$ cat config.mk
export PLATFORM = ihp-sg13g2
export DESIGN_NAME = dac_wave_sequencer_flat
export DESIGN_NICKNAME = d
export VERILOG_FILES = /design/src/rtl/dac_wave_sequencer_if.sv /design/src/rtl/dac_wave_sequencer.sv /design/src/flat_wrapper.sv
export SDC_FILE = /design/constraint.sdc
export NUM_CORES = 1
export LEC_CHECK = 0
export ABC_AREA = 1
export BUFFER_PORTS_ARGS = -buffer_cell sg13g2_buf_2
export CAP_MARGIN = 20
export CORE_ASPECT_RATIO = 0.6
export CORE_MARGIN = 20
export CORE_UTILIZATION = 35
export DETAILED_ROUTE_END_ITERATION = 8
export HOLD_SLACK_MARGIN = 0.15
export PLACE_DENSITY_LB_ADDON = 0.05
export SLEW_MARGIN = 20
export SYNTH_ARGS = -nofsm -noshare
export SYNTH_HDL_FRONTEND = slang
export SYNTH_SLANG_ARGS = --single-unit
$ cat constraint.sdc
create_clock -name clk -period 1.44 [get_ports clk]
set_clock_uncertainty 0.1 [all_clocks]
set_input_delay 0.288 -clock clk [delete_from_list [all_inputs] [get_ports clk]]
set_output_delay 0.288 -clock clk [all_outputs]
set_load 0.05 [all_outputs]
$ cat src/rtl/dac_wave_sequencer_if.sv
// -----------------------------------------------------------------------------
// dac_wave_sequencer_if
//
// Bundles the configuration/control inputs and the waveform-datapath outputs
// of dac_wave_sequencer. Clock and reset are kept as plain module ports.
//
//   cfg_we, cfg_idx, cfg_data  segment slot write (ignored while busy)
//   start, stop, loop          playback control levels
//   tbl_sel, tbl_addr          table select / address to the lookup stage
//   sample_valid               tbl_sel/tbl_addr carry a live sample
//   seg_idx                    segment currently loaded or playing
//   busy, done                 sequence in progress / one-cycle end pulse
//
// modport master : the controller side (drives cfg/control, observes outputs)
// modport slave  : the sequencer itself
//
// ADDR_W and SEG_N must match the parameters given to dac_wave_sequencer.
// -----------------------------------------------------------------------------
interface dac_wave_sequencer_if #(
  parameter int ADDR_W = 5,
  parameter int SEG_N  = 4
);
  localparam int IDX_W = $clog2(SEG_N);

  logic              cfg_we;
  logic [IDX_W-1:0]  cfg_idx;
  logic [15:0]       cfg_data;
  logic              start;
  logic              stop;
  logic              loop;

  logic [1:0]        tbl_sel;
  logic [ADDR_W-1:0] tbl_addr;
  logic              sample_valid;
  logic [IDX_W-1:0]  seg_idx;
  logic              busy;
  logic              done;

  modport master (
    output cfg_we, cfg_idx, cfg_data, start, stop, loop,
    input  tbl_sel, tbl_addr, sample_valid, seg_idx, busy, done
  );

  modport slave (
    input  cfg_we, cfg_idx, cfg_data, start, stop, loop,
    output tbl_sel, tbl_addr, sample_valid, seg_idx, busy, done
  );
endinterface

$ cat src/rtl/dac_wave_sequencer.sv
// -----------------------------------------------------------------------------
// dac_wave_sequencer
//
// Playlist scheduler for the dual-DAC waveform datapath. Holds SEG_N segment
// slots (table select, address step, last flag, repeat count) and plays them
// back in order, driving the table select/address of the lookup stage.
//
// Ports:
//   clk    system clock, all logic on the rising edge
//   rst_n  asynchronous active-low reset (also clears the segment slots)
//   bus    dac_wave_sequencer_if.slave, see the interface for signal list
//
// cfg_data layout (CNT_W = 8):
//   [15:14] wave_sel  [13:11] step  [10] last  [9:2] repeats  [1:0] reserved
// A step of 0 plays as 1; repeats of 0 plays 2^CNT_W periods.
// -----------------------------------------------------------------------------
module dac_wave_sequencer #(
  parameter int ADDR_W = 5,
  parameter int SEG_N  = 4,
  parameter int CNT_W  = 8
) (
  input  logic                 clk,
  input  logic                 rst_n,
  dac_wave_sequencer_if.slave  bus
);
  localparam int IDX_W = $clog2(SEG_N);
  // Stored slot word: {wave_sel[1:0], step[2:0], last, repeats[CNT_W-1:0]}
  localparam int SEG_W = 6 + CNT_W;

  typedef enum logic [1:0] {
    IDLE = 2'd0,
    LOAD = 2'd1,
    RUN  = 2'd2
  } state_t;

  state_t            state_reg,        state_next;
  logic [IDX_W-1:0]  seg_idx_reg,      seg_idx_next;
  logic              stop_pending_reg, stop_pending_next;
  logic [ADDR_W-1:0] tbl_addr_reg,     tbl_addr_next;
  logic [1:0]        tbl_sel_reg,      tbl_sel_next;
  logic              sample_valid_reg, sample_valid_next;
  logic              busy_reg,         busy_next;
  logic              done_reg,         done_next;
  logic [2:0]        step_reg,         step_next;
  logic              last_reg,         last_next;
  logic [CNT_W-1:0]  rep_cnt_reg,      rep_cnt_next;

  // ---------------------------------------------------------------------------
  // Segment slots. Writes are only accepted in IDLE, which also covers a write
  // coinciding with an accepted start: LOAD then sees the new word.
  // ---------------------------------------------------------------------------
  logic              cfg_wr_en;
  logic [SEG_W-1:0]  cfg_word;
  logic [SEG_W-1:0]  slot_words [SEG_N];
  logic              unused_cfg_bits;

  assign cfg_wr_en       = bus.cfg_we && (state_reg == IDLE);
  assign cfg_word        = bus.cfg_data[2 +: SEG_W];
  assign unused_cfg_bits = ^bus.cfg_data[1:0];

  genvar gi;
  generate
    for (gi = 0; gi < SEG_N; gi++) begin : g_slot
      logic [SEG_W-1:0] slot_reg;

      always_ff @(posedge clk or negedge rst_n) begin
        if (!rst_n) begin
          slot_reg <= '0;
        end else if (cfg_wr_en && (bus.cfg_idx == IDX_W'(gi))) begin
          slot_reg <= cfg_word;
        end
      end

      assign slot_words[gi] = slot_reg;
    end
  endgenerate

  // Decoded view of the slot addressed by seg_idx (used during LOAD).
  logic [SEG_W-1:0] cur_seg;
  logic [1:0]       cur_sel;
  logic [2:0]       cur_step;
  logic             cur_last;
  logic [CNT_W-1:0] cur_reps;

  assign cur_seg  = slot_words[seg_idx_reg];
  assign cur_sel  = cur_seg[CNT_W+5:CNT_W+4];
  assign cur_step = (cur_seg[CNT_W+3:CNT_W+1] == 3'd0) ? 3'd1 : cur_seg[CNT_W+3:CNT_W+1];
  assign cur_last = cur_seg[CNT_W];
  // repeats of 0 needs no special case: decrementing from 0 wraps, so the
  // counter reaches 1 only after 2^CNT_W - 1 period boundaries.
  assign cur_reps = cur_seg[CNT_W-1:0];

  // One extra bit so the carry out marks a period boundary while the low bits
  // keep the phase across the wrap.
  logic [ADDR_W:0] addr_sum;
  logic            addr_carry;

  assign addr_sum   = {1'b0, tbl_addr_reg} + (ADDR_W+1)'(step_reg);
  assign addr_carry = addr_sum[ADDR_W];

  // ---------------------------------------------------------------------------
  // Next-state and output logic
  // ---------------------------------------------------------------------------
  always_comb begin
    state_next        = state_reg;
    seg_idx_next      = seg_idx_reg;
    stop_pending_next = stop_pending_reg;
    tbl_addr_next     = tbl_addr_reg;
    tbl_sel_next      = tbl_sel_reg;
    sample_valid_next = 1'b0;
    busy_next         = busy_reg;
    done_next         = 1'b0;
    step_next         = step_reg;
    last_next         = last_reg;
    rep_cnt_next      = rep_cnt_reg;

    case (state_reg)
      IDLE: begin
        busy_next = 1'b0;
        // stop has priority over a simultaneous start
        if (bus.start && !bus.stop) begin
          state_next        = LOAD;
          seg_idx_next      = '0;
          stop_pending_next = 1'b0;
          tbl_addr_next     = '0;
          busy_next         = 1'b1;
        end
      end

      LOAD: begin
        stop_pending_next = stop_pending_reg | bus.stop;
        tbl_sel_next      = cur_sel;
        step_next         = cur_step;
        last_next         = cur_last;
        rep_cnt_next      = cur_reps;
        tbl_addr_next     = '0;
        sample_valid_next = 1'b1;
        busy_next         = 1'b1;
        state_next        = RUN;
      end

      RUN: begin
        stop_pending_next = stop_pending_reg | bus.stop;
        sample_valid_next = 1'b1;
        busy_next         = 1'b1;
        tbl_addr_next     = addr_sum[ADDR_W-1:0];

        if (addr_carry) begin
          if (stop_pending_reg) begin
            // Graceful stop: only ever taken on a period boundary.
            state_next        = IDLE;
            sample_valid_next = 1'b0;
            busy_next         = 1'b0;
            done_next         = 1'b1;
            tbl_addr_next     = '0;
          end else if (rep_cnt_reg != CNT_W'(1)) begin
            rep_cnt_next = rep_cnt_reg - 1'b1;
          end else if (!last_reg && (seg_idx_reg != IDX_W'(SEG_N-1))) begin
            seg_idx_next      = seg_idx_reg + 1'b1;
            state_next        = LOAD;
            sample_valid_next = 1'b0;
            tbl_addr_next     = '0;
          end else if (bus.loop) begin
            seg_idx_next      = '0;
            state_next        = LOAD;
            sample_valid_next = 1'b0;
            tbl_addr_next     = '0;
          end else begin
            state_next        = IDLE;
            sample_valid_next = 1'b0;
            busy_next         = 1'b0;
            done_next         = 1'b1;
            tbl_addr_next     = '0;
          end
        end
      end

      default: begin
        state_next = IDLE;
        busy_next  = 1'b0;
      end
    endcase
  end

  // ---------------------------------------------------------------------------
  // State register
  // ---------------------------------------------------------------------------
  always_ff @(posedge clk or negedge rst_n) begin
    if (!rst_n) begin
      state_reg        <= IDLE;
      seg_idx_reg      <= '0;
      stop_pending_reg <= 1'b0;
      tbl_addr_reg     <= '0;
      tbl_sel_reg      <= 2'd0;
      sample_valid_reg <= 1'b0;
      busy_reg         <= 1'b0;
      done_reg         <= 1'b0;
      step_reg         <= 3'd0;
      last_reg         <= 1'b0;
      rep_cnt_reg      <= '0;
    end else begin
      state_reg        <= state_next;
      seg_idx_reg      <= seg_idx_next;
      stop_pending_reg <= stop_pending_next;
      tbl_addr_reg     <= tbl_addr_next;
      tbl_sel_reg      <= tbl_sel_next;
      sample_valid_reg <= sample_valid_next;
      busy_reg         <= busy_next;
      done_reg         <= done_next;
      step_reg         <= step_next;
      last_reg         <= last_next;
      rep_cnt_reg      <= rep_cnt_next;
    end
  end

  assign bus.tbl_sel      = tbl_sel_reg;
  assign bus.tbl_addr     = tbl_addr_reg;
  assign bus.sample_valid = sample_valid_reg;
  assign bus.seg_idx      = seg_idx_reg;
  assign bus.busy         = busy_reg;
  assign bus.done         = done_reg;

endmodule

$ cat src/flat_wrapper.sv
// flat-port wrapper written by rule: the top's interface ports become plain ports
module dac_wave_sequencer_flat 
#(
  parameter int ADDR_W = 5,
  parameter int SEG_N  = 4,
  parameter int CNT_W  = 8
)
  (clk, rst_n, bus_cfg_we, bus_cfg_idx, bus_cfg_data, bus_start, bus_stop, bus_loop, bus_tbl_sel, bus_tbl_addr, bus_sample_valid, bus_seg_idx, bus_busy, bus_done);
  dac_wave_sequencer_if #(.ADDR_W(ADDR_W), .SEG_N(SEG_N)) bus_i ();
  input  logic clk;
  input  logic rst_n;
  input wire logic [$bits(bus_i.cfg_we)-1:0] bus_cfg_we;
  input wire logic [$bits(bus_i.cfg_idx)-1:0] bus_cfg_idx;
  input wire logic [$bits(bus_i.cfg_data)-1:0] bus_cfg_data;
  input wire logic [$bits(bus_i.start)-1:0] bus_start;
  input wire logic [$bits(bus_i.stop)-1:0] bus_stop;
  input wire logic [$bits(bus_i.loop)-1:0] bus_loop;
  output wire logic [$bits(bus_i.tbl_sel)-1:0] bus_tbl_sel;
  output wire logic [$bits(bus_i.tbl_addr)-1:0] bus_tbl_addr;
  output wire logic [$bits(bus_i.sample_valid)-1:0] bus_sample_valid;
  output wire logic [$bits(bus_i.seg_idx)-1:0] bus_seg_idx;
  output wire logic [$bits(bus_i.busy)-1:0] bus_busy;
  output wire logic [$bits(bus_i.done)-1:0] bus_done;
  assign bus_i.cfg_we = bus_cfg_we;
  assign bus_i.cfg_idx = bus_cfg_idx;
  assign bus_i.cfg_data = bus_cfg_data;
  assign bus_i.start = bus_start;
  assign bus_i.stop = bus_stop;
  assign bus_i.loop = bus_loop;
  assign bus_tbl_sel = bus_i.tbl_sel;
  assign bus_tbl_addr = bus_i.tbl_addr;
  assign bus_sample_valid = bus_i.sample_valid;
  assign bus_seg_idx = bus_i.seg_idx;
  assign bus_busy = bus_i.busy;
  assign bus_done = bus_i.done;
  dac_wave_sequencer #(.ADDR_W(ADDR_W), .SEG_N(SEG_N), .CNT_W(CNT_W)) u_core (.clk(clk), .rst_n(rst_n), .bus(bus_i));
endmodule
==> tab_implementation.tex, run 1 <==
\begin{tabular}{lr}
\hline
Metric & Value \\
\hline
\multicolumn{2}{l}{\textbf{Timing}} \\
\quad Final number of max-transition violations & 0 \\
\quad Final hold violation count & 0 \\
\quad Setup repair after global routing missed its margin & false \\
\quad Worst hold margin & about 0.16 ns \\
\quad Summed negative setup slack over all endpoints & 0 ns \\
\quad Max-fanout violation count & 1 \\
\quad Headroom to the max-slew limit & 89.1\% \\
\quad Count of final setup violators & 0 \\
\quad Post-route clock period utilization & 89.5\% \\
\quad Fmax & 776 MHz \\
\quad Final min period & 1.29 ns \\
\quad Worst-Margin Slew & 0.273 ns \\
\multicolumn{2}{l}{\textbf{Floorplan}} \\
\quad Die Span Y & approximately 150 µm \\
\quad Area of the placeable core & 19,700 µm² \\
\quad Number of I/O pins & 36 \\
\quad Tap cell count & 0 \\
\quad Floorplan die area & 34,500 µm² \\
\quad Horizontal extent of the die & between 200 and 250 µm \\
\quad Initial core utilization & 37.2\% \\
\quad Row Count & 28 \\
\multicolumn{2}{l}{\textbf{Clocking}} \\
\quad CTS tree & built \\
\quad Clock transition time at the flip-flop clock pins of the worst setup and hold paths & about 0.030 ns \\
\quad Maximum clock path buffer count & 2 \\
\quad Clock insertion delay at the later pin of the skew report & 0.30 ns \\
\quad H-tree depth & 4 \\
\quad CTS root buffer & sg13g2\_buf\_8 \\
\quad Total CTS buffers & 17 \\
\quad TritonCTS sink count & 83 \\
\multicolumn{2}{l}{\textbf{Synth}} \\
\quad Sequential share of the synthesized area & between 50 and 60\% \\
\quad Most frequently used flop master after synthesis & sg13g2\_dfrbpq\_1 \\
\quad Post-synthesis cell count & 477 \\
\quad Warnings, synthesis & 1 \\
\quad Netlist cell types & 26 \\
\quad Synthesized netlist net count & 501 \\
\quad Synthesized flop and latch total & 83 \\
\quad Average size of a mapped cell & 15.4 µm² \\
\quad Mapped Area & 7330 µm² \\
\multicolumn{2}{l}{\textbf{GRT}} \\
\quad Metal4 Use GR & 0\% \\
\quad Maximum number of pins on one net before global-route repair & 17 \\
\quad Initial antenna violation count & 0 \\
\quad Metal2 Track Usage GR & between 10\% and 20\% \\
\quad Via count of the first global-routing pass & $\sim$3,700 \\
\quad Overflow after GRT & 0 \\
\quad First-pass GRT wire length & 23.4 mm \\
\quad Peak-usage layer in the global routing report & Metal2 \\
\quad GRT Overall Usage & just under 6\% \\
\quad GR Metal3 Demand/Resource & 10.9\% \\
\multicolumn{2}{l}{\textbf{Cells and area}} \\
\quad ANT cells & 0 \\
\quad Share of cells above drive strength 1 & 14.0\% \\
\quad Final layout net count & 604 \\
\quad Number of fill cells & 1,196 \\
\quad Area growth, synth to finish & 22.6\% \\
\quad Most common cell after layout, fill and taps aside & sg13g2\_nand2\_1 \\
\quad Final Cell Area & 8980 µm² \\
\quad Most frequent cells in the layout & sg13g2\_nand2\_1, sg13g2\_dfrbpq\_1, sg13g2\_o21ai\_1 \\
\quad Flip-flop count of the largest register, all copies and words added & 56 \\
\multicolumn{2}{l}{\textbf{Drt}} \\
\quad Via/cell ratio & 5.74 \\
\quad Total Wirelength & 14.7 mm \\
\quad TritonRoute pass-1 iters & 4 \\
\quad Average detailed-routed wire length per instance & around 25 µm \\
\quad 1st-iter DRT viols & 110 \\
\quad DRC viols & 0 \\
\quad Antenna Nets Post-Route & 0 \\
\quad Routed via count & $\sim$3,400 \\
\multicolumn{2}{l}{\textbf{Setup path}} \\
\quad CP arrival & 1.37 ns \\
\quad CP Data Required Time & 1.52 ns \\
\quad Setup CP Type & reg -> reg \\
\quad Number of cells on the worst reg-to-reg path & 9 \\
\quad CP max stage delay & 0.19 ns \\
\quad Type of origin of the critical path & flip-flop \\
\quad Cell with the biggest individual delay on the critical path & sg13g2\_dfrbpq\_1 \\
\quad R2r endpoint & u\_core.rep\_cnt\_reg[6] \\
\quad Reg-to-reg startpoint & u\_core.rep\_cnt\_reg[4] \\
\quad Series of cell instances along the critical path & nor2\_1, nand2\_1, nor2\_1, nor3\_2, nor2\_2, inv\_4, nand2\_2, nand2\_1, nand2\_1 \\
\quad Top cell by count, worst path & sg13g2\_nand2\_1 \\
\quad Critical Path Fanout Max & 8 \\
\quad Type of element capturing the critical path & flip-flop \\
\quad Reg2reg setup slack & between 0.15 and 0.2 ns \\
\multicolumn{2}{l}{\textbf{Power}} \\
\quad Highest ir drop seen on vdd & 0.0176 V \\
\quad PD cells & approximately 1100 nW/µm² \\
\quad Total leakage power & slightly above 700 nW \\
\multicolumn{2}{l}{\textbf{Place}} \\
\quad Placement-stage cell area & 7850 µm² \\
\quad Routability cong. & 0.461 \\
\quad HPWL after DPL & 11.1 mm \\
\quad Quantity of I/O buffers inserted on ports & 33 \\
\multicolumn{2}{l}{\textbf{Hold path}} \\
\quad Cell depth of the worst hold path & 3 \\
\quad Hold path startpoint & bus\_cfg\_data[3] \\
\quad Worst Hold Class & in -> reg \\
\quad Worst min-delay path endpoint & u\_core.g\_slot[0].slot\_reg[1] \\
\multicolumn{2}{l}{\textbf{Flow run}} \\
\quad Reported max-cap violation count & 0 \\
\multicolumn{2}{l}{\textbf{Run status}} \\
\quad Violations in the final reports & fanout limit \\
\quad Result of the run & finished, violations left \\
\hline
\end{tabular}
## timing repair
action,in CTS,in global routing
setup buffers,0,6
setup endpoints to repair,0,29
resized for setup,0,3
hold endpoints to repair,50,0
hold buffers,14,0
## report_power, final
group          internal (mW)  switching [mW]
clock                   1.69           0.771
sequential              4.56           0.385
combinational          0.983            1.56
## cells by family after synthesis
family | share of synthesized area [%]
AND/OR/NAND/NOR | 24.2
AO/OA/AOI/OAI | 13.1
flip-flops | 55.5
buffers and inverters | 6.36
XOR/XNOR | 0.792
## area by class of cell
cell class / instances / area (µm²) / share of cell area (%)
clock buffers: 17 / 749 / 8.34
multi-input cells: 329 / 2800 / 31.1
flip-flops and latches: 83 / 4070 / 45.3
clock inverters: 13 / 70.8 / 0.788
repair buffers: 104 / 1040 / 11.6
inverters: 45 / 263 / 2.93
## routing by layer
layer	wire [µm]	vias up
Metal3	7330	17
Metal5	0	-
Metal1	-	1829
Metal2	7300	1548
Metal4	40	0
## cell usage after synthesis, types with 4 or more instances
library cell | instances | area share (%)
sg13g2_a22oi_1 | 4 | 0.59
sg13g2_a21oi_1 | 26 | 3.2
sg13g2_buf_2 | 15 | 1.9
sg13g2_nand2_2 | 4 | 0.59
sg13g2_nand3_1 | 25 | 3.1
sg13g2_nor2_1 | 31 | 3.1
sg13g2_inv_1 | 42 | 3.1
sg13g2_nor3_1 | 5 | 0.62
sg13g2_a221oi_1 | 6 | 1.2
sg13g2_dfrbpq_1 | 83 | 55
sg13g2_nor2b_1 | 9 | 1.1
sg13g2_nand2_1 | 126 | 12
sg13g2_nand2b_1 | 15 | 1.9
sg13g2_o21ai_1 | 64 | 7.9
## critical path: cells and delay by family (launching register included)
family,cells,cell delay (ns)
buffers and inverters,1,0.07
DFF,1,0.19
and+or+nand+nor,8,0.79
## how the worst max path moves through the flow
stage                              endpoint                   start  slack [ns]
4_1_cts        u_core.g_slot[2].slot_reg[9]     u_core.state_reg[1]        0.02
3_3_place_gp   u_core.g_slot[2].slot_reg[8]     u_core.state_reg[1]        0.06
5_1_grt               u_core.rep_cnt_reg[2]  u_core.bus.tbl_addr[0]       0.005
3_5_place_dp   u_core.g_slot[2].slot_reg[9]     u_core.state_reg[1]        0.04
2_1_floorplan         u_core.bus.seg_idx[0]  u_core.bus.tbl_addr[0]        0.19
6_report              u_core.rep_cnt_reg[6]   u_core.rep_cnt_reg[4]        0.15
## per-stage QoR
step	total power [mW]	worst slack (ns)	util (%)	std cells
global placement	7.46	0.0602	39.8	541
finish	9.95	0.151	45.6	591
floorplan	6.72	0.189	-	477
detailed placement	7.48	0.0354	39.8	541
CTS	10.0	0.0227	45.2	585
global route	10.5	0.00470	45.6	591
(Power assumes the default switching activity.)
==> inputs of run 2 (changes only) <==
--- a/config.mk
+++ b/config.mk
@@ -10,9 +10,10 @@
 export CAP_MARGIN = 20
 export CORE_ASPECT_RATIO = 0.6
 export CORE_MARGIN = 20
-export CORE_UTILIZATION = 35
+export CORE_UTILIZATION = 30
 export DETAILED_ROUTE_END_ITERATION = 8
 export HOLD_SLACK_MARGIN = 0.15
+export MAX_ROUTING_LAYER = Metal4
 export PLACE_DENSITY_LB_ADDON = 0.05
 export SLEW_MARGIN = 20
 export SYNTH_ARGS = -nofsm -noshare
==> run 2 against run 1 <==
The run still ends with fanout limit unresolved. Utilization shrank 7.4 points. Via count is 0.29% higher. Global-route usage is 1.7 points higher. Clock power hardly changed. Final area increased by 0.14%. Sequential share of layout area fell by 0.064 points. Clock-buffer cell count did not move. Flip-flop and latch count did not move. Die area is 13% higher. Fmax fell by 0.61%. Critical path type unchanged. Largest power group unchanged.
==> tab_implementation.tex, run 2 (synthesized netlist as in run 1, its figures left out) <==
\begin{tabular}{lr}
\hline
Metric & Value \\
\hline
\multicolumn{2}{l}{\textbf{Run status}} \\
\quad Result of the run & finished, violations left \\
\quad Violations in the final reports & fanout limit \\
\multicolumn{2}{l}{\textbf{GRT}} \\
\quad First-pass GRT wire length & 24.5 mm \\
\quad Overflow after GRT & 0 \\
\quad GRT Overall Usage & approximately 7.7\% \\
\quad Initial antenna violation count & 0 \\
\quad Via count of the first global-routing pass & 3,802 \\
\quad Maximum number of pins on one net before global-route repair & 17 \\
\multicolumn{2}{l}{\textbf{Power}} \\
\quad Combinational Power Share & 25.7\% \\
\quad Switching Power & 2.72 mW \\
\quad Clock power share & approximately 25\% \\
\quad Overall power after layout & 9.98 mW \\
\quad Switching part of the total power & 27.2\% \\
\quad Highest ir drop seen on vdd & between 0.01 and 0.015 V \\
\quad Sequential Power Share & 49.5\% \\
\quad Total leakage power & 958 nW \\
\quad Internal power summed over all cells & a little over 7 mW \\
\quad PD cells & between 1000 and 1500 nW/µm² \\
\multicolumn{2}{l}{\textbf{Drt}} \\
\quad Wire length the detailed router placed on Metal2 & between 7 and 8 mm \\
\quad Routed wl Metal4 & 201 µm \\
\quad Routed via count & 3,404 \\
\quad Routed wl Metal3 & 8.00 mm \\
\quad Total Wirelength & 15.5 mm \\
\quad Via/cell ratio & 5.75 \\
\quad Average detailed-routed wire length per instance & 26.2 µm \\
\quad 1st-iter DRT viols & 138 \\
\quad DRC viols & 0 \\
\quad Antenna Nets Post-Route & 0 \\
\quad Highest metal layer used by the detailed router & Metal4 \\
\quad TritonRoute pass-1 iters & 4 \\
\multicolumn{2}{l}{\textbf{Setup path}} \\
\quad CP max stage delay & 0.25 ns \\
\quad Cell family with the largest share of critical-path delay & simple AND/OR/NAND/NOR gates \\
\quad Cell with the biggest individual delay on the critical path & sg13g2\_dfrbpq\_1 \\
\quad Series of cell instances along the critical path & nor2\_1, and2\_1, nand3\_1, buf\_4, buf\_2, o21ai\_1 \\
\quad Type of origin of the critical path & flip-flop \\
\quad Type of element capturing the critical path & flip-flop \\
\quad CP Data Required Time & 1.50 ns \\
\quad Setup CP Type & reg -> reg \\
\quad Start point of the critical path & u\_core.state\_reg[1] \\
\quad Reg-to-reg startpoint & u\_core.state\_reg[1] \\
\quad CP arrival & 1.35 ns \\
\quad Critical Path Fanout Max & 8 \\
\quad Crit path buffers/inverters & 2 \\
\multicolumn{2}{l}{\textbf{Floorplan}} \\
\quad Row Count & 31 \\
\quad Die Span Y & 161 µm \\
\quad Number of I/O pins & 36 \\
\quad Area of the placeable core & 23,600 µm² \\
\quad Initial core utilization & 31.1\% \\
\quad Horizontal extent of the die & about 240 µm \\
\quad Tap cell count & 0 \\
\quad Floorplan die area & 38,900 µm² \\
\multicolumn{2}{l}{\textbf{Place}} \\
\quad Routability cong. & 0.573 \\
\quad HPWL after DPL & 11.8 mm \\
\quad Placement-stage cell area & $\sim$8000 µm² \\
\quad Quantity of I/O buffers inserted on ports & 33 \\
\quad Setup slack after placement & 0.113 ns \\
\multicolumn{2}{l}{\textbf{Cells and area}} \\
\quad Most frequent cells in the layout & sg13g2\_nand2\_1, sg13g2\_dfrbpq\_1, sg13g2\_o21ai\_1 \\
\quad Flip-flop count of the largest register, all copies and words added & 56 \\
\quad Final Cell Area & 9000 µm² \\
\quad Area growth, synth to finish & 22.8\% \\
\quad Number of fill cells & 1,527 \\
\quad ANT cells & 0 \\
\quad Most common cell after layout, fill and taps aside & sg13g2\_nand2\_1 \\
\quad Share of cells above drive strength 1 & 14.9\% \\
\quad Final layout net count & between 600 and 700 \\
\multicolumn{2}{l}{\textbf{Timing}} \\
\quad Worst hold margin & 0.166 ns \\
\quad Count of final setup violators & 0 \\
\quad Headroom to the max-slew limit & 91.0\% \\
\quad Post-route clock period utilization & 90.0\% \\
\quad Final min period & 1.30 ns \\
\quad Fmax & between 700 and 800 MHz \\
\quad Final number of max-transition violations & 0 \\
\quad Post-route setup slack & 0.144 ns \\
\quad Summed negative setup slack over all endpoints & 0 ns \\
\quad Setup repair after global routing missed its margin & false \\
\quad Final hold violation count & 0 \\
\quad Worst-Margin Slew & between 0.2 and 0.25 ns \\
\quad Max-fanout violation count & 1 \\
\multicolumn{2}{l}{\textbf{Clocking}} \\
\quad Total CTS buffers & 17 \\
\quad TritonCTS sink count & 83 \\
\quad Setup Fix Bufs, Post-CTS & 0 \\
\quad Clock transition time at the flip-flop clock pins of the worst setup and hold paths & 0.03 ns \\
\quad H-tree depth & 4 \\
\quad CTS tree & built \\
\quad Maximum clock path buffer count & 2 \\
\quad CTS root buffer & sg13g2\_buf\_8 \\
\quad Clock insertion delay at the later pin of the skew report & 0.29 ns \\
\multicolumn{2}{l}{\textbf{Hold path}} \\
\quad Worst Hold Class & in -> reg \\
\quad Hold path startpoint & bus\_cfg\_data[8] \\
\multicolumn{2}{l}{\textbf{Flow run}} \\
\quad Reported max-cap violation count & 0 \\
\hline
\end{tabular}
run 2: cell count changes in the layout (fill, tap and decap cells not counted), sizes merged:
cell | before | now
buf | 107 | 110
dlygate4sd3 | 14 | 12
run 2: what timing repair did:
item / 4_1_cts / 5_1_grt
resized for setup: 0 / 0
endpoints found under the hold margin: 43 / 0
hold buffers: 12 / 0
run 2: area by class of cell:
class | instances | area [µm²] | share of cell area [%]
clock inverters | 13 | 70.8 | 0.786
clock buffers | 17 | 749 | 8.33
repair buffers | 105 | 1060 | 11.7
inverters | 45 | 261 | 2.90
multi-input cells | 329 | 2790 | 31.1
flip-flops and latches | 83 | 4070 | 45.2
run 2: metal layers:
layer / vias to the layer above / GRT usage [%]
Metal1: 1842 / -
Metal2: 1540 / 11.8
Metal3: 22 / 10.5
Metal4: 0 / 0
Metal5: - / -
run 2: worst min-delay path, stage by stage:
cell and delay, ns:
sg13g2_buf_2 0.06, sg13g2_inv_1 0.09, sg13g2_o21ai_1 0.08
run 2: path summary, 6_finish.rpt:
check | endpoint | slack, ns | depth (start not counted)
worst max-delay path | u_core.g_slot[1].slot_reg[8] | 0.14 | 6
worst min-delay path | u_core.g_slot[2].slot_reg[6] | 0.17 | 3
worst max register to register | u_core.g_slot[1].slot_reg[8] | 0.14 | 6
worst min register to register | u_core.g_slot[1].slot_reg[0] | 0.19 | 2
max in group asynchronous | u_core.step_reg[1] | 0.74 | 3
min in group asynchronous | u_core.rep_cnt_reg[4] | 0.19 | 1
run 2: power groups by stage:
stage | clock (mW) | sequential [mW] | combinational, mW
after floorplan | 0 | 5.11 | 1.61
after global placement | 0 | 4.97 | 2.57
after detailed placement | 0 | 4.97 | 2.59
after CTS | 2.52 | 4.95 | 2.62
after global routing | 2.60 | 5.03 | 2.93
final | 2.47 | 4.94 | 2.57
run 2: through the flow:
stage | instances | utilization (%)
after floorplan | 477 | -
after global routing | 592 | 38.2
after detailed placement | 550 | 33.9
final | 592 | 38.2
after global placement | 550 | 33.9
after CTS | 592 | 38.2
==> inputs of run 3 (changes only) <==
--- a/config.mk
+++ b/config.mk
@@ -6,8 +6,9 @@
 export NUM_CORES = 1
 export LEC_CHECK = 0
 export ABC_AREA = 1
+export ABC_CLOCK_PERIOD_IN_PS = 1440
 export BUFFER_PORTS_ARGS = -buffer_cell sg13g2_buf_2
-export CAP_MARGIN = 20
+export CAP_MARGIN = 0
 export CORE_ASPECT_RATIO = 0.6
 export CORE_MARGIN = 20
 export CORE_UTILIZATION = 30
==> constraint.sdc (replaced) <==
create_clock -name clk -period 1.44 [get_ports clk]
set_clock_uncertainty 0.1 [all_clocks]
set_input_delay 0.288 -clock clk [delete_from_list [all_inputs] [get_ports clk]]
set_output_delay 0.288 -clock clk [all_outputs]
set_load 0.02 [all_outputs]
==> run 3 against run 2 <==
The flow still finishes with violations (fanout limit). Total power shrank 1.1%. Global-route usage is essentially flat. Critical path depth is the same. Critical path type unchanged. Largest power group unchanged.
==> tab_implementation.tex, run 3 (synthesized netlist as in run 1, its figures left out) <==
\begin{tabular}{lr}
\hline
Metric & Value \\
\hline
\multicolumn{2}{l}{\textbf{Power}} \\
\quad Highest ir drop seen on vdd & 0.0316 V \\
\quad Overall power after layout & just under 10 mW \\
\quad PD cells & $\sim$1100 nW/µm² \\
\quad Total leakage power & approximately 950 nW \\
\multicolumn{2}{l}{\textbf{Drt}} \\
\quad Average detailed-routed wire length per instance & $\sim$26 µm \\
\quad 1st-iter DRT viols & 108 \\
\quad Routed wl Metal4 & approximately 48 µm \\
\quad DRC viols & 0 \\
\quad Antenna Nets Post-Route & 0 \\
\quad TritonRoute pass-1 iters & 4 \\
\quad Wire length the detailed router placed on Metal2 & around 7.5 mm \\
\quad Total Wirelength & 15.6 mm \\
\quad Via/cell ratio & roughly 5.7 \\
\quad Routed via count & 3,395 \\
\quad Routed wl Metal3 & 8.05 mm \\
\multicolumn{2}{l}{\textbf{Cells and area}} \\
\quad Area growth, synth to finish & 22.9\% \\
\quad Share of cells above drive strength 1 & 15.0\% \\
\quad Final Cell Area & 9010 µm² \\
\quad Flip-flop count of the largest register, all copies and words added & 56 \\
\quad ANT cells & 0 \\
\quad Most frequent cells in the layout & sg13g2\_nand2\_1, sg13g2\_dfrbpq\_1, sg13g2\_o21ai\_1 \\
\quad Most common cell after layout, fill and taps aside & sg13g2\_nand2\_1 \\
\quad Final Instance Count excl. Fillers & 594 \\
\quad Number of fill cells & 1,538 \\
\quad Final cell utilization of the core & 38.2\% \\
\quad Multi-input gate area in the final layout & 2800 µm² \\
\quad Flip-flop and latch area & 4070 µm² \\
\quad Final layout net count & between 600 and 700 \\
\multicolumn{2}{l}{\textbf{Setup path}} \\
\quad CP arrival & 1.35 ns \\
\quad CP Data Required Time & roughly 1.5 ns \\
\quad Critical Path Fanout Max & 8 \\
\quad Type of origin of the critical path & flip-flop \\
\quad Number of cells on the worst reg-to-reg path & 6 \\
\quad Setup CP Type & reg -> reg \\
\quad R2r endpoint & u\_core.g\_slot[0].slot\_reg[0] \\
\quad Reg-to-reg startpoint & u\_core.state\_reg[1] \\
\quad Type of element capturing the critical path & flip-flop \\
\quad Endpoint of the most critical setup path & u\_core.g\_slot[0].slot\_reg[0] \\
\quad Start point of the critical path & u\_core.state\_reg[1] \\
\quad Reg2reg setup slack & 0.15 ns \\
\multicolumn{2}{l}{\textbf{Place}} \\
\quad Placement-stage cell area & 7970 µm² \\
\quad Routability cong. & 0.573 \\
\quad Setup slack after placement & $\sim$0.12 ns \\
\quad Quantity of I/O buffers inserted on ports & 33 \\
\quad HPWL after DPL & 11.9 mm \\
\quad Number of cells after detailed placement & 549 \\
\multicolumn{2}{l}{\textbf{Floorplan}} \\
\quad Initial core utilization & between 30\% and 40\% \\
\quad Tap cell count & 0 \\
\quad Number of I/O pins & 36 \\
\quad Floorplan die area & about 39,000 µm² \\
\quad Row Count & 31 \\
\quad Horizontal extent of the die & 242 µm \\
\quad Area of the placeable core & between 20,000 and 25,000 µm² \\
\quad Die Span Y & 161 µm \\
\multicolumn{2}{l}{\textbf{GRT}} \\
\quad Initial antenna violation count & 0 \\
\quad GRT Overall Usage & 7.66\% \\
\quad Via count of the first global-routing pass & around 3,800 \\
\quad Maximum number of pins on one net before global-route repair & 17 \\
\quad First-pass GRT wire length & 24.4 mm \\
\quad Overflow after GRT & 0 \\
\multicolumn{2}{l}{\textbf{Clocking}} \\
\quad CTS tree & built \\
\quad Total CTS buffers & 17 \\
\quad Maximum clock path buffer count & 2 \\
\quad Clock insertion delay at the later pin of the skew report & approximately 0.30 ns \\
\quad Clock transition time at the flip-flop clock pins of the worst setup and hold paths & 0.03 ns \\
\quad CTS root buffer & sg13g2\_buf\_8 \\
\quad TritonCTS sink count & 83 \\
\quad H-tree depth & 4 \\
\multicolumn{2}{l}{\textbf{Timing}} \\
\quad Headroom to the max-slew limit & 90.4\% \\
\quad Fmax & 776 MHz \\
\quad Summed negative setup slack over all endpoints & 0 ns \\
\quad Post-route setup slack & approximately 0.15 ns \\
\quad Max-fanout violation count & 1 \\
\quad Final hold violation count & 0 \\
\quad Post-route clock period utilization & between 80\% and 90\% \\
\quad Count of final setup violators & 0 \\
\quad Worst hold margin & 0.159 ns \\
\quad Final number of max-transition violations & 0 \\
\quad Final min period & 1.29 ns \\
\quad Setup repair after global routing missed its margin & false \\
\quad Worst-Margin Slew & $\sim$0.24 ns \\
\multicolumn{2}{l}{\textbf{Run status}} \\
\quad Violations in the final reports & fanout limit \\
\quad Result of the run & finished, violations left \\
\multicolumn{2}{l}{\textbf{Hold path}} \\
\quad Cell depth of the worst hold path & 3 \\
\quad Worst Hold Class & in -> reg \\
\multicolumn{2}{l}{\textbf{Flow run}} \\
\quad Reported max-cap violation count & 0 \\
\hline
\end{tabular}
## run 3: what timing repair did
item,4_1_cts,5_1_grt
gates resized for setup,0,1
hold buffers,11,0
endpoints found under the hold margin,36,0
setup buffers,0,4
endpoints found under the setup margin,0,9
## run 3: worst min-delay path by stage
| stage | endpoint | start | slack, ns |
|---|---|---|---|
| after floorplan | u_core.g_slot[0].slot_reg[0] | u_core.g_slot[0].slot_reg[0] | 0.17 |
| after global placement | u_core.g_slot[2].slot_reg[10] | u_core.g_slot[2].slot_reg[10] | 0.18 |
| after detailed placement | u_core.g_slot[1].slot_reg[0] | u_core.g_slot[1].slot_reg[0] | 0.18 |
| after CTS | u_core.g_slot[3].slot_reg[1] | bus_cfg_data[3] | 0.15 |
| after global routing | u_core.g_slot[2].slot_reg[7] | bus_cfg_data[9] | 0.16 |
| final | u_core.g_slot[2].slot_reg[11] | bus_cfg_data[13] | 0.16 |
## run 3: worst max-delay path: stages (launching register included)
cell             delay (ns)
sg13g2_dfrbpq_1        0.25
sg13g2_nor2_1          0.18
sg13g2_and2_1          0.16
sg13g2_nand3_1         0.09
sg13g2_buf_4           0.12
sg13g2_buf_1           0.15
sg13g2_o21ai_1         0.12
## run 3: cell type report
type,instances,share of cell area [%]
flip-flops and latches,83,45.1
multi-input cells,329,31.1
repair buffers,107,11.8
clock buffers,17,8.32
inverters,45,2.90
clock inverters,13,0.786
## run 3: power breakdown
part / total [mW] / internal, mW / switching (mW)
combinational: 2.45 / 1.02 / 1.43
clock: 2.48 / 1.69 / 0.787
sequential: 4.94 / 4.56 / 0.380
## run 3: metal layers
metal	GRT usage, %	part of all wire [%]	vias up
Metal5	-	0	-
Metal1	-	-	1837
Metal2	11.7	48	1543
Metal4	0	0.31	0
Metal3	10.5	52	15
